[src/rtl/dp_ram_ctrl_pkg.sv]
// Shared types and constants for the dual-port RAM controller.
//   ctrl_state_e : controller sequencing states (reset hold, clear sweep, run)
//   NUM_WR_REQ   : number of write requesters sharing the RAM write port
package dp_ram_ctrl_pkg;

   localparam int unsigned NUM_WR_REQ = 2;

   typedef enum logic [1:0] {
      RST  = 2'd0,
      INIT = 2'd1,
      RUN  = 2'd2
   } ctrl_state_e;

   // Bitwise masked merge: bits set in mask take new_word, others keep old_word.
   function automatic logic [63:0] masked_merge(input logic [63:0] old_word,
                                                input logic [63:0] new_word,
                                                input logic [63:0] mask);
      return (old_word & ~mask) | (new_word & mask);
   endfunction

endpackage

[src/rtl/dp_ram_ctrl_arb.sv]
// Two-way round-robin arbiter for the RAM write port.
// Ports:
//   clk, rst_n : clock and asynchronous active-low reset
//   valid      : request per requester
//   advance    : arbitration enabled this cycle (grants forced low otherwise)
//   grant      : one-hot grant, combinational from valid and last_grant
// last_grant resets to 1 so the first contended cycle favours requester 0.
module rr_arbiter_2
   import dp_ram_ctrl_pkg::*;
(
   input  logic                  clk,
   input  logic                  rst_n,
   input  logic [NUM_WR_REQ-1:0] valid,
   input  logic                  advance,
   output logic [NUM_WR_REQ-1:0] grant
);

   logic last_grant;

   // Single requester wins outright; on contention the one not served last wins.
   always_comb begin
      grant = '0;
      if (advance) begin
         case (valid)
            2'b01:   grant = 2'b01;
            2'b10:   grant = 2'b10;
            2'b11:   grant = last_grant ? 2'b01 : 2'b10;
            default: grant = '0;
         endcase
      end
   end

   // Remember the index of the most recent grant.
   always_ff @(posedge clk or negedge rst_n) begin
      if (!rst_n) begin
         last_grant <= 1'b1;
      end else if (|grant) begin
         last_grant <= grant[1];
      end
   end

endmodule

[src/rtl/dp_ram_ctrl.sv]
// Sequencing and arbitration controller in front of one dual-port RAM.
// After reset it sweeps every entry to INIT_VALUE through the write port,
// then shares the write port between two requesters (round robin) and
// serves one reader with a fixed one-cycle response.
// Ports:
//   CLK, rst_n             : clock, asynchronous active-low reset
//   clear_req              : start a new clear sweep (honoured in RUN only)
//   init_done              : high while in RUN
//   wr_valid/wr_ready      : per-requester write request / grant
//   wr_addr*/wr_data*/wr_mask* : per-requester write payload (mask 1 = write bit)
//   rd_valid/rd_ready/rd_addr  : read request / accept / address
//   rd_rvalid/rd_rdata     : read response, one cycle after accept
//   ram_cea/ram_aa/ram_qa  : RAM read port
//   ram_ceb/ram_ab/ram_db/ram_bwb : RAM write port
module dp_ram_ctrl
   import dp_ram_ctrl_pkg::*;
#(
   parameter int unsigned           ADDR_WIDTH = 8,
   parameter int unsigned           DATA_WIDTH = 32,
   parameter logic [DATA_WIDTH-1:0] INIT_VALUE = '0
) (
   input  logic                  CLK,
   input  logic                  rst_n,
   input  logic                  clear_req,
   output logic                  init_done,
   input  logic [NUM_WR_REQ-1:0] wr_valid,
   output logic [NUM_WR_REQ-1:0] wr_ready,
   input  logic [ADDR_WIDTH-1:0] wr_addr0,
   input  logic [ADDR_WIDTH-1:0] wr_addr1,
   input  logic [DATA_WIDTH-1:0] wr_data0,
   input  logic [DATA_WIDTH-1:0] wr_data1,
   input  logic [DATA_WIDTH-1:0] wr_mask0,
   input  logic [DATA_WIDTH-1:0] wr_mask1,
   input  logic                  rd_valid,
   output logic                  rd_ready,
   input  logic [ADDR_WIDTH-1:0] rd_addr,
   output logic                  rd_rvalid,
   output logic [DATA_WIDTH-1:0] rd_rdata,
   output logic                  ram_cea,
   output logic [ADDR_WIDTH-1:0] ram_aa,
   output logic                  ram_ceb,
   output logic [ADDR_WIDTH-1:0] ram_ab,
   output logic [DATA_WIDTH-1:0] ram_db,
   output logic [DATA_WIDTH-1:0] ram_bwb,
   input  logic [DATA_WIDTH-1:0] ram_qa
);

   localparam logic [ADDR_WIDTH-1:0] ADDR_LAST = {ADDR_WIDTH{1'b1}};

   ctrl_state_e           state;
   logic [ADDR_WIDTH-1:0] sweep_cnt;
   logic                  in_init;
   logic                  in_run;
   logic [NUM_WR_REQ-1:0] grant;

   assign in_init = (state == INIT);
   assign in_run  = (state == RUN);

   rr_arbiter_2 u_arb (
      .clk     (CLK),
      .rst_n   (rst_n),
      .valid   (wr_valid),
      .advance (in_run),
      .grant   (grant)
   );

   // Controller state, sweep counter and read-valid pipeline.
   always_ff @(posedge CLK or negedge rst_n) begin
      if (!rst_n) begin
         state     <= RST;
         sweep_cnt <= '0;
         rd_rvalid <= 1'b0;
      end else begin
         rd_rvalid <= rd_valid && in_run;
         case (state)
            RST: begin
               state     <= INIT;
               sweep_cnt <= '0;
            end
            INIT: begin
               // Counter wraps to 0 naturally on the last address.
               sweep_cnt <= sweep_cnt + ADDR_WIDTH'(1);
               if (sweep_cnt == ADDR_LAST) begin
                  state <= RUN;
               end
            end
            RUN: begin
               if (clear_req) begin
                  state     <= INIT;
                  sweep_cnt <= '0;
               end
            end
            default: begin
               state     <= RST;
               sweep_cnt <= '0;
            end
         endcase
      end
   end

   assign init_done = in_run;
   assign rd_ready  = in_run;
   assign wr_ready  = grant;
   assign rd_rdata  = rd_rvalid ? ram_qa : '0;

   // Write port: sweep owns it during INIT, granted requester in RUN.
   always_comb begin
      ram_ceb = 1'b0;
      ram_ab  = '0;
      ram_db  = '0;
      ram_bwb = '0;
      if (in_init) begin
         ram_ceb = 1'b1;
         ram_ab  = sweep_cnt;
         ram_db  = INIT_VALUE;
         ram_bwb = '1;
      end else if (grant[0]) begin
         ram_ceb = 1'b1;
         ram_ab  = wr_addr0;
         ram_db  = wr_data0;
         ram_bwb = wr_mask0;
      end else if (grant[1]) begin
         ram_ceb = 1'b1;
         ram_ab  = wr_addr1;
         ram_db  = wr_data1;
         ram_bwb = wr_mask1;
      end
   end

   // Read port: every request is accepted in RUN; address zeroed when idle.
   always_comb begin
      ram_cea = in_run && rd_valid;
      ram_aa  = ram_cea ? rd_addr : '0;
   end

endmodule

[config.mk]
export PLATFORM = ihp-sg13g2
export DESIGN_NAME = dp_ram_ctrl
export DESIGN_NICKNAME = d
export VERILOG_FILES = /design/src/rtl/dp_ram_ctrl_pkg.sv /design/src/rtl/dp_ram_ctrl_arb.sv /design/src/rtl/dp_ram_ctrl.sv
export SDC_FILE = /design/constraint.sdc
export NUM_CORES = 1
export LEC_CHECK = 0
export BUFFER_PORTS_ARGS = -buffer_cell sg13g2_buf_4
export CAP_MARGIN = 10
export CORE_ASPECT_RATIO = 1.1
export CORE_MARGIN = 20
export CORE_UTILIZATION = 34
export CTS_CLUSTER_DIAMETER = 200
export CTS_CLUSTER_SIZE = 6
export DETAILED_ROUTE_END_ITERATION = 16
export HOLD_SLACK_MARGIN = 0.15
export PLACE_DENSITY = 0.84
export RECOVER_POWER = 25
export SLEW_MARGIN = 20
export SYNTH_ARGS = -nofsm -noshare
export SYNTH_HDL_FRONTEND = slang
export SYNTH_HIERARCHICAL = 1
export SYNTH_SLANG_ARGS = --single-unit
[constraint.sdc]
create_clock -name CLK -period 1.31 [get_ports CLK]
set_input_delay 0.0655 -clock CLK [delete_from_list [all_inputs] [get_ports CLK]]
set_output_delay 0.0655 -clock CLK [all_outputs]
set_load 0.02 [all_outputs]
==> summary.txt, run 1 <==
Worst setup path
  – Most used cell, CP: buf_8
  – Slowest stage delay, CP: around 0.21 ns
  – Crit-path max FO: 6
  – R2R Path Start: state[0]
  – Required @ worst endpoint: 1.24 ns
  – CP cell instances: nor2b_2, and2_1, and2_2, nor2b_2, buf_8, buf_8, buf_16, a22oi_1, nand2_1, buf_8
  – Setup CP Type: reg2out
  – Dominant delay contributor by cell family on the critical path: simple AND/OR/NAND/NOR gates
  – Critical Path Start Type: flop
  – CP max-delay cell: dfrbpq_1
  – CP Depth: 10
  – CP Buf/Inv Count: 4
  – Worst flop-to-flop path endpoint: sweep_cnt[3]
  – Worst R2R Path Depth: 6
  – CP Data Arrival Time: 1.50 ns
  – Crit end category: primary output
  – Worst R2R Setup Slack: 0 ns

Timing
  – Slew margin rel.: 88.63%
  – Fmax: ~640 MHz
  – Hold slack final: approximately 0.24 ns
  – Slack of the critical path: -0.2570 ns
  – Max-fanout violation count: 0
  – Fin. Hold Viols: 0
  – Final-report setup violation count: 82
  – Clk_skew: ~0.00066 ns
  – TNS Setup: -12.07 ns
  – Least-Margin Pin Slew: 0.2851 ns
  – Fin. max-slew vios: 0
  – Period utilisation layout: 119.6%
  – Unrepaired setup endpoints after global routing: yes
  – Min Tclk post-route: ~1.6 ns

Routing
  – Initial DRC Count: a little over 600
  – DRT antenna net count: 0
  – Routed wire length: 29,200 µm
  – Wire per inst: 44.17 µm
  – Number of remaining DRC errors: 0
  – First-pass DRT Iterations: 7
  – DR vias/cell: 7.098
  – Via Count: 4,692

Clock network
  – Clock Path Buffers: 2
  – Clock transition at path regs: 0.05 ns
  – TritonCTS clock tree: done
  – H-Tree Depth: 1
  – Clk sinks: 12
  – CTS Buf Count: 3
  – Root buf cell: buf_4
  – Worst skew pair latency: approximately 0.18 ns

Logic synthesis
  – Synthesized cell area: 3382 µm²
  – Synth warnings: 4
  – Sequential fraction of the synthesis area: 17.40%
  – Cell variety after synth: 27
  – Synthesis-stage register bit count: 12
  – Syn avg cell area: 11.43 µm²
  – Post-Syn Nets: just under 500
  – Gate Count Post-Synth: 296

Floorplanning
  – Well tap count: 0
  – DIE WIDTH: 135.1 µm
  – I/O Pins: 309
  – Rows: 26
  – Die area: 19,540 µm²
  – Initial Util: 36.39%
  – Core ar.: a little over 9000 µm²
  – DIE HEIGHT: 144.6 µm

Global route
  – Global Route Usage Sum: 15.61%
  – First-pass GRT wire length: 32,280 µm
  – Pin count of the biggest net entering global routing: 9
  – Initial antenna violation count: 0
  – Grt total ovfl: 0
  – Vias in the first global route: 3,614

Layout
  – Share of layout cells above drive strength 1: 58.85%
  – Commonest non-fill, non-tap cell in the layout: buf_4
  – # diodes: 0
  – Commonest cells after routing, fill and taps aside: 277 x buf_4, 71 x a22oi_1, 52 x buf_8
  – Area Overhead vs Synth: 168.3%
  – Nets@finish: 853

Worst hold path
  – Worst Hold Depth: 4
  – Hold Path End: sweep_cnt[2]
  – Hold Path Origin: clear_req
  – Tightest Hold Check Type: in2reg

Status
  – Violated checks: setup timing
  – Status: complete, but fails checks

Pwr
  – Leakage: 187.5 nW
  – Worst vdd ir: 2996 µV
  – Power Density: 109.2 nW/µm²
  – Overall power: between 0.9 and 1 mW

Place
  – Pre-CTS setup slack: -0.1055 ns
  – Final HPWL DP: approximately 19,000 µm
  – GP Congestion: about 0.63
  – Buffers on Ports: 308

Run
  – Max cap viols: 0
==> tightest hold or removal path, delay by kind of cell <==
kind / cells / cell delay [ns]
compound gates: 2 / 0.17
buf+inv: 2 / 0.14
==> layout make-up <==
| type | count | area, µm² |
|---|---|---|
| clock buffers | 3 | 43.55 |
| fillers | 84 | 219.5 |
| inverters | 10 | 56.25 |
| multi-input cells | 239 | 2399 |
| flip-flops and latches | 12 | 587.9 |
| repair buffers | 397 | 5988 |
==> routing by layer <==
layer	routed length [µm]	track usage, %	vias to the layer above
Metal5	58	0	-
Metal4	5215	1.167	20
Metal3	10240	20.03	587
Metal2	13680	43.90	2277
Metal1	-	-	1808
==> cells in the mapped netlist, drive strengths merged <==
master | n | area, µm²
and2 | 43 | 390.1
a21o | 2 | 25.40
or3 | 1 | 12.70
mux2 | 1 | 18.14
and4 | 1 | 14.52
nor4 | 1 | 10.89
nand3b | 2 | 25.40
o21ai | 9 | 81.65
a22oi | 71 | 770.3
inv | 10 | 56.25
nand3 | 8 | 72.58
nand4 | 5 | 54.43
nor2 | 32 | 232.2
nand2b | 1 | 9.072
a21oi | 10 | 90.72
dfrbpq | 12 | 587.9
buf | 35 | 475.4
nand2 | 39 | 283.0
a221oi | 6 | 87.09
nor2b | 4 | 43.55
and3 | 3 | 38.10
==> where the power goes <==
| part | internal, mW | switching (mW) |
|---|---|---|
| combinational | 0.265 | 0.0790 |
| sequential | 0.467 | 0 |
| clock | 0.0848 | 0.0950 |
==> metrics by stage <==
stage,std cells,cell area (µm²),util [%]
after global routing,661,9074,97.64
after floorplan,296,3391,-
after detailed placement,629,7847,84.44
final,661,9074,97.64
after CTS,654,8413,90.53
after global placement,629,7847,84.44
==> cells by family after synthesis <==
kind of cell,count (synthesis),synth area share [%]
AO/OA/AOI/OAI,98,31.22
flip-flops,12,17.40
buffers and inverters,45,15.73
AND/OR/NAND/NOR,140,35.11
multiplexers,1,0.5369
==> how the worst max path moves through the flow <==
stage	from	endpoint	slack, ns
6_report	state[1]	ram_bwb[27]	-0.26
2_1_floorplan	state[1]	ram_db[0]	0.003
3_5_place_dp	state[1]	ram_db[3]	-0.11
4_1_cts	state[1]	ram_ab[3]	-0.06
5_1_grt	state[1]	ram_ab[0]	-0.32
3_3_place_gp	state[1]	ram_bwb[13]	0.02
==> flip-flops by register name, summed over array words and instances, names as in the netlist <==
name              cells
sweep_cnt             8
state                 2
rd_rvalid             1
u_arb/last_grant      1
==> repair_timing <==
item	CTS	global route
endpoints found under the setup margin	73	84
gates resized for setup	59	86
hold buffers	2	0
setup buffers	20	13
hold endpoints to repair	7	0
pin swaps	15	48
Power figures use the tool's default switching activity.
==> run 2, diff against run 1 <==
ABC_AREA = 1   (was default)
==> summary.txt, run 2 <==
Pwr
  – Psw: between 0.7 and 0.8 mW
  – Leakage: between 150 and 200 nW
  – Worst vdd ir: 3811 µV
  – Clock network fraction of total power: under 10%
  – Overall power: 2.121 mW
  – Logic pwr share: 57.4%
  – Power Density: approximately 240 nW/µm²
  – Internal power: approximately 1.4 mW
  – Share of power burned in registers: 34.9%
  – Sw frac: 36.19%

Routing
  – Routed wire length: 28,580 µm
  – Number of remaining DRC errors: 0
  – Initial DRC Count: 616
  – Metal2 wire length: 12,350 µm
  – Via Count: roughly 4,700
  – Wire per inst: 39.97 µm
  – Detail Route Metal3 WL: 11,780 µm
  – Metal4 Wirelength: about 4200 µm
  – First-pass DRT Iterations: 5
  – DRT antenna net count: 0
  – DR vias/cell: 6.638

Clock network
  – H-Tree Depth: 1
  – Worst skew pair latency: 0.17 ns
  – Clk sinks: 12
  – Clock transition at path regs: ~0.050 ns
  – CTS Buf Count: 3
  – Clock Path Buffers: 2
  – TritonCTS clock tree: done
  – Root buf cell: buf_4

Logic synthesis
  – Synth top area share: between 10% and 20%
  – Synthesized cell area: 3380 µm²
  – Cell taking the most area after synthesis: dfrbpq_1
  – Most frequent cells after synthesis: 79 x inv_1, 45 x nand2_1, 41 x nor2_1
  – Synthesis-stage register bit count: 12
  – Gate Count Post-Synth: 358
  – Cell variety after synth: 19
  – Post-Syn Nets: 548
  – Post-synth top flop: dfrbpq_1
  – Sequential fraction of the synthesis area: 17.40%
  – Top-count cell post-synth: inv_1
  – Syn avg cell area: 9.442 µm²
  – Synth area leaders: dfrbpq_1 17%, inv_1 13%, a22oi_1 11%
  – Synth warnings: 4

Floorplanning
  – Rows: 26
  – Well tap count: 0
  – DIE WIDTH: 135.1 µm
  – Initial Util: 36.37%
  – Core ar.: 9293 µm²
  – DIE HEIGHT: between 100 and 150 µm
  – Die area: 19,530 µm²
  – I/O Pins: 309

Global route
  – Grt total ovfl: 0
  – Global Route Usage Sum: 16.18%
  – Pin count of the biggest net entering global routing: 9
  – Initial antenna violation count: 0
  – First-pass GRT wire length: 33,380 µm
  – Vias in the first global route: ~3,800

Timing
  – Final-report setup violation count: 73
  – Fin. max-slew vios: 0
  – Slew margin rel.: slightly below 90%
  – Max-fanout violation count: 0
  – Period utilisation layout: 119.5%
  – Fin. Hold Viols: 0
  – Clk_skew: around 0.0043 ns
  – Unrepaired setup endpoints after global routing: yes
  – Min Tclk post-route: between 1.5 and 2 ns
  – Fmax: 638.8 MHz
  – Least-Margin Pin Slew: 0.3130 ns
  – Slack of the critical path: -0.2555 ns

Worst setup path
  – Crit end category: primary output
  – Setup CP Type: reg2out
  – CP Data Arrival Time: 1.50 ns
  – Slowest stage delay, CP: 0.22 ns
  – Crit-path max FO: 7
  – CP Buf/Inv Count: 5
  – Critical Path Start Type: flop
  – CP max-delay cell: dfrbpq_2
  – CP cell instances: inv_4, nor2_2, nand2_2, a21oi_2, nor2_2, buf_8, buf_16, buf_8, a221oi_1, nor2_1, buf_4
  – Worst R2R Path Depth: 17
  – CP Depth: 11
  – Dominant delay contributor by cell family on the critical path: buffers and inverters
  – Required @ worst endpoint: 1.24 ns

Layout
  – Number of fillers in the final layout: 173
  – Nets@finish: 907
  – Area Overhead vs Synth: 161.4%
  – Commonest non-fill, non-tap cell in the layout: buf_4
  – Non-filler instance count after layout: 715
  – Fin util: 95.08%
  – Biggest regs: sweep_cnt (8), state (2)
  – Design Area, Final: between 8000 and 9000 µm²
  – Share of layout cells above drive strength 1: about 53%
  – Max reg flops: 8
  – Commonest cells after routing, fill and taps aside: 300 x buf_4, 77 x inv_1, 45 x buf_1
  – # diodes: 0
  – Biggest register: sweep_cnt

Place
  – Buffers on Ports: 308
  – Dpl cells: a little under 700
  – GP Congestion: between 0.6 and 0.7
  – Final HPWL DP: 19,180 µm
  – DP Area: between 8000 and 9000 µm²

Status
  – Violated checks: setup timing
  – Status: complete, but fails checks

Run
  – Max cap viols: 0

Worst hold path
  – Tightest Hold Check Type: in2out
  – Worst Hold Depth: 4
## run 2: cell types whose count changed after synthesis, sizes merged, moves of 3 or more
cell	delta
o21ai	+29
a21oi	+28
nor2	+10
buf	-5
and3	-3
nand2	+10
and2	-43
nor3	+5
inv	+70
nand4	-5
nor2b	+10
a22oi	-37
## run 2: per-stage QoR
| step | hold WS, ns | setup WS [ns] | setup TNS [ns] |
|---|---|---|---|
| detailed placement | 0.2600 | -0.03961 | -0.3071 |
| global placement | 0.2513 | 0.02988 | 0 |
| CTS | 0.3133 | -0.02987 | -0.3781 |
| floorplan | 0.1625 | 0.02685 | 0 |
| global route | 0.3428 | -0.3187 | -13.51 |
| finish | 0.3293 | -0.2555 | -9.261 |
## run 2: area by class of cell
| class | count | area, µm² | share of cell area (%) |
|---|---|---|---|
| multi-input cells | 236 | 2261 | 25.59 |
| flip-flops and latches | 12 | 589.7 | 6.674 |
| inverters | 80 | 444.5 | 5.031 |
| clock buffers | 3 | 43.55 | 0.4928 |
| repair buffers | 384 | 5498 | 62.22 |
## run 2: cells by family (layout without fill, tap and decap cells)
group / Yosys count / in the layout / synth area share (%)
AO/OA/AOI/OAI: 118 / 118 / 34.76
buffers and inverters: 110 / 467 / 20.19
flip-flops: 12 / 12 / 17.40
AND/OR/NAND/NOR: 118 / 118 / 27.65
## run 2: what timing repair did
item / 4_1_cts / 5_1_grt
endpoints found under the hold margin: 7 / 0
pin swaps: 9 / 22
endpoints found under the setup margin: 68 / 73
resized for setup: 39 / 48
setup buffers: 19 / 4
hold buffers: 4 / 0
## run 2: final timing paths
path,startpoint,slack (ns),endpoint
setup / recovery,state[1],-0.26,ram_ab[7]
hold / removal,ram_qa[25],0.33,rd_rdata[25]
setup reg to reg,state[1],-0.18,u_arb/last_grant
hold reg to reg,sweep_cnt[5],0.34,sweep_cnt[5]
max in group asynchronous,rst_n,0.49,sweep_cnt[4]
min in group asynchronous,rst_n,0.53,sweep_cnt[3]
## run 2: layer usage
metal,track usage (%),vias to the layer above,share of wire [%]
Metal2,40.96,2264,43
Metal4,1.470,35,15
Metal1,-,1881,-
Metal3,24.13,566,41
Metal5,0,-,0.87
## run 2: tightest hold or removal path, cell delays in order
cell and delay (ns):
buf_4 0.06, nand2_1 0.03, inv_1 0.03, buf_4 0.08
## run 2: power by group through the flow
stage,combinational (mW),sequential (mW),clock (mW)
after floorplan,0.442,0.703,0
after global placement,1.04,0.714,0
after detailed placement,1.07,0.722,0
after CTS,1.09,0.720,0.154
after global routing,1.26,0.746,0.172
final,1.22,0.740,0.164
==> run 3, diff against run 2 <==
PLACE_DENSITY = 0.83   (was 0.84)
SYNTH_HIERARCHICAL = default   (was 1)
==> summary.txt, run 3 <==
Timing
  – Fin. max-slew vios: 0
  – Unrepaired setup endpoints after global routing: yes
  – Fmax: 809.3 MHz
  – Period utilisation layout: 94.32%
  – Least-Margin Pin Slew: 0.2481 ns
  – Slew margin rel.: 90.11%
  – Fin. Hold Viols: 0
  – Max-fanout violation count: 0
  – Clk_skew: approximately 0.0041 ns
  – Min Tclk post-route: 1.236 ns
  – Final-report setup violation count: 0
  – TNS Setup: 0 ns

Worst hold path
  – Hold Path End: sweep_cnt[7]
  – Worst Hold Depth: 4
  – Tightest Hold Check Type: in2reg
  – Hold Path Origin: clear_req

Place
  – GP Congestion: about 0.67
  – DP Area: 8011 µm²
  – Final HPWL DP: 19,160 µm
  – Buffers on Ports: 308

Logic synthesis
  – Mux contribution to synthesized area: 0%
  – Post-synthesis simple-gate area fraction: 29.35%
  – Sequential fraction of the synthesis area: 17.04%
  – Synthesized cell area: 3449 µm²
  – Gate Count Post-Synth: around 390
  – Synthesis-stage register bit count: 12
  – Syn avg cell area: 8.913 µm²
  – Compound-cell area share of the yosys netlist: between 20% and 30%
  – Top-count cell post-synth: inv_1
  – Post-Syn Nets: 577
  – Post-synthesis xor/xnor area fraction: 0%
  – Synth warnings: 1
  – Largest family of logic cells by synthesized area: simple AND/OR/NAND/NOR gates
  – Synth area leaders: nand2_1 20%, o21ai_1 18%, inv_1 18%
  – Most frequent cells after synthesis: 111 x inv_1, 95 x nand2_1, 68 x o21ai_1
  – Cell variety after synth: 18
  – Cell taking the most area after synthesis: nand2_1
  – Synth top area share: 19.99%
  – Post-synth top flop: dfrbpq_1

Routing
  – Number of remaining DRC errors: 0
  – Routed wire length: 20,710 µm
  – Via Count: 3,519
  – First-pass DRT Iterations: 5
  – Initial DRC Count: 234
  – Wire per inst: 28.84 µm
  – DRT antenna net count: 0
  – DR vias/cell: 4.901

Layout
  – Number of fillers in the final layout: around 450
  – Biggest register: sweep_cnt
  – Nets@finish: 910
  – Biggest regs: sweep_cnt (8), state (2)
  – Commonest cells after routing, fill and taps aside: 303 x buf_4, 111 x inv_1, 94 x nand2_1
  – Commonest non-fill, non-tap cell in the layout: buf_4
  – Share of layout cells above drive strength 1: between 40% and 50%
  – Design Area, Final: 8038 µm²
  – Area Overhead vs Synth: 133.0%
  – Max reg flops: 8
  – # diodes: 0

Clock network
  – CTS Buf Count: 3
  – Root buf cell: buf_4
  – TritonCTS clock tree: done
  – H-Tree Depth: 1
  – Clock Path Buffers: 2
  – Clock transition at path regs: roughly 0.04 ns
  – Clk sinks: 12
  – Worst skew pair latency: 0.17 ns

Global route
  – Vias in the first global route: 3,296
  – Global Route Usage Sum: 13.49%
  – Grt total ovfl: 0
  – Initial antenna violation count: 0
  – Pin count of the biggest net entering global routing: 9
  – First-pass GRT wire length: between 20,000 and 30,000 µm

Run
  – Max cap viols: 0

Worst setup path
  – CP Data Arrival Time: 1.17 ns
  – Crit end category: primary output
  – Crit-path max FO: 7
  – Start point of the critical path: state[0]
  – Worst R2R Path Depth: 6
  – Setup CP Type: reg2out
  – Critical Path Start Type: flop
  – Required @ worst endpoint: 1.24 ns
  – Worst R2R Setup Slack: 0.28 ns
  – R2R Path Start: sweep_cnt[1]
  – Worst flop-to-flop path endpoint: sweep_cnt[7]

Floorplanning
  – Core ar.: 9749 µm²
  – Die area: about 20,000 µm²
  – Well tap count: 0
  – Rows: 27
  – DIE HEIGHT: 145.6 µm
  – I/O Pins: 309
  – DIE WIDTH: 136.0 µm
  – Initial Util: 35.38%

Pwr
  – Leakage: 197.5 nW
  – Overall power: approximately 1.6 mW
  – Power Density: 200.4 nW/µm²
  – Worst vdd ir: 5054 µV

Status
  – Status: completed
run 3: changes by cell type in the layout (fill, tap and decap cells not counted), sizes merged, moves of 9 or more:
cell   delta
nand2    +46
inv      +32
a22oi    -32
buf      -29
nand3     +9
nor2     -36
o21ai    +30
run 3: final cells by class:
type,count,area (µm²),area share [%]
Sequential cell,12,587.9,7.314
Timing Repair Buffer,352,4770,59.35
Multi-Input combinational cell,239,2021,25.15
Inverter,112,615.1,7.652
Clock buffer,3,43.55,0.5418
run 3: worst max path at each step:
stage             endpoint  cells after the start
2_1_floorplan  ram_bwb[13]                      6
3_3_place_gp    ram_bwb[6]                      9
3_5_place_dp   ram_bwb[19]                      9
4_1_cts         ram_bwb[1]                      9
5_1_grt        ram_bwb[19]                      9
6_report       ram_bwb[21]                      8
run 3: layer usage:
| layer | up-vias | global-route usage (%) | wire length (µm) |
|---|---|---|---|
| Metal1 | 1841 | - | - |
| Metal4 | 3 | 0.1848 | 646 |
| Metal2 | 1556 | 33.19 | 10250 |
| Metal5 | - | 0 | 15 |
| Metal3 | 119 | 21.67 | 9792 |
run 3: critical path, cell delays in order (launching register included):
cell	delay (ns)
dfrbpq_1	0.23
inv_1	0.05
nor2_1	0.08
buf_2	0.13
buf_2	0.12
buf_2	0.13
a21oi_1	0.06
o21ai_1	0.06
buf_4	0.14
run 3: metrics by stage:
stage / setup WS (ns) / utilization [%] / hold slack [ns] / instances
5_1_grt: -0.01586 / 82.45 / 0.1717 / 718
4_1_cts: 0.01698 / 82.88 / 0.1585 / 717
2_1_floorplan: 0.3351 / - / 0.1625 / 387
6_report: 0.07441 / 82.45 / 0.1615 / 718
3_5_place_dp: 0.1559 / 82.17 / 0.2764 / 713
3_3_place_gp: 0.2264 / 82.17 / 0.2775 / 713
run 3: timing repair:
action	in CTS	in global routing
pin swaps	0	2
setup buffers	0	1
gates cloned	0	0
hold buffers	1	0
setup endpoints to repair	21	57
endpoints found under the hold margin	6	0
gates resized for setup	4	20
run 3: power breakdown:
group          total (mW)  internal (mW)  switching [mW]
Combinational       0.783          0.476           0.306
Clock               0.158         0.0842          0.0742
Sequential          0.670          0.617          0.0531
Total                1.61           1.18           0.433
run 3: cells by family (layout without fill, tap and decap cells):
| family | after synthesis | count (layout) |
|---|---|---|
| AO/OA/AOI/OAI | 110 | 110 |
| buffers and inverters | 136 | 467 |
| flip-flops | 12 | 12 |
| AND/OR/NAND/NOR | 129 | 129 |
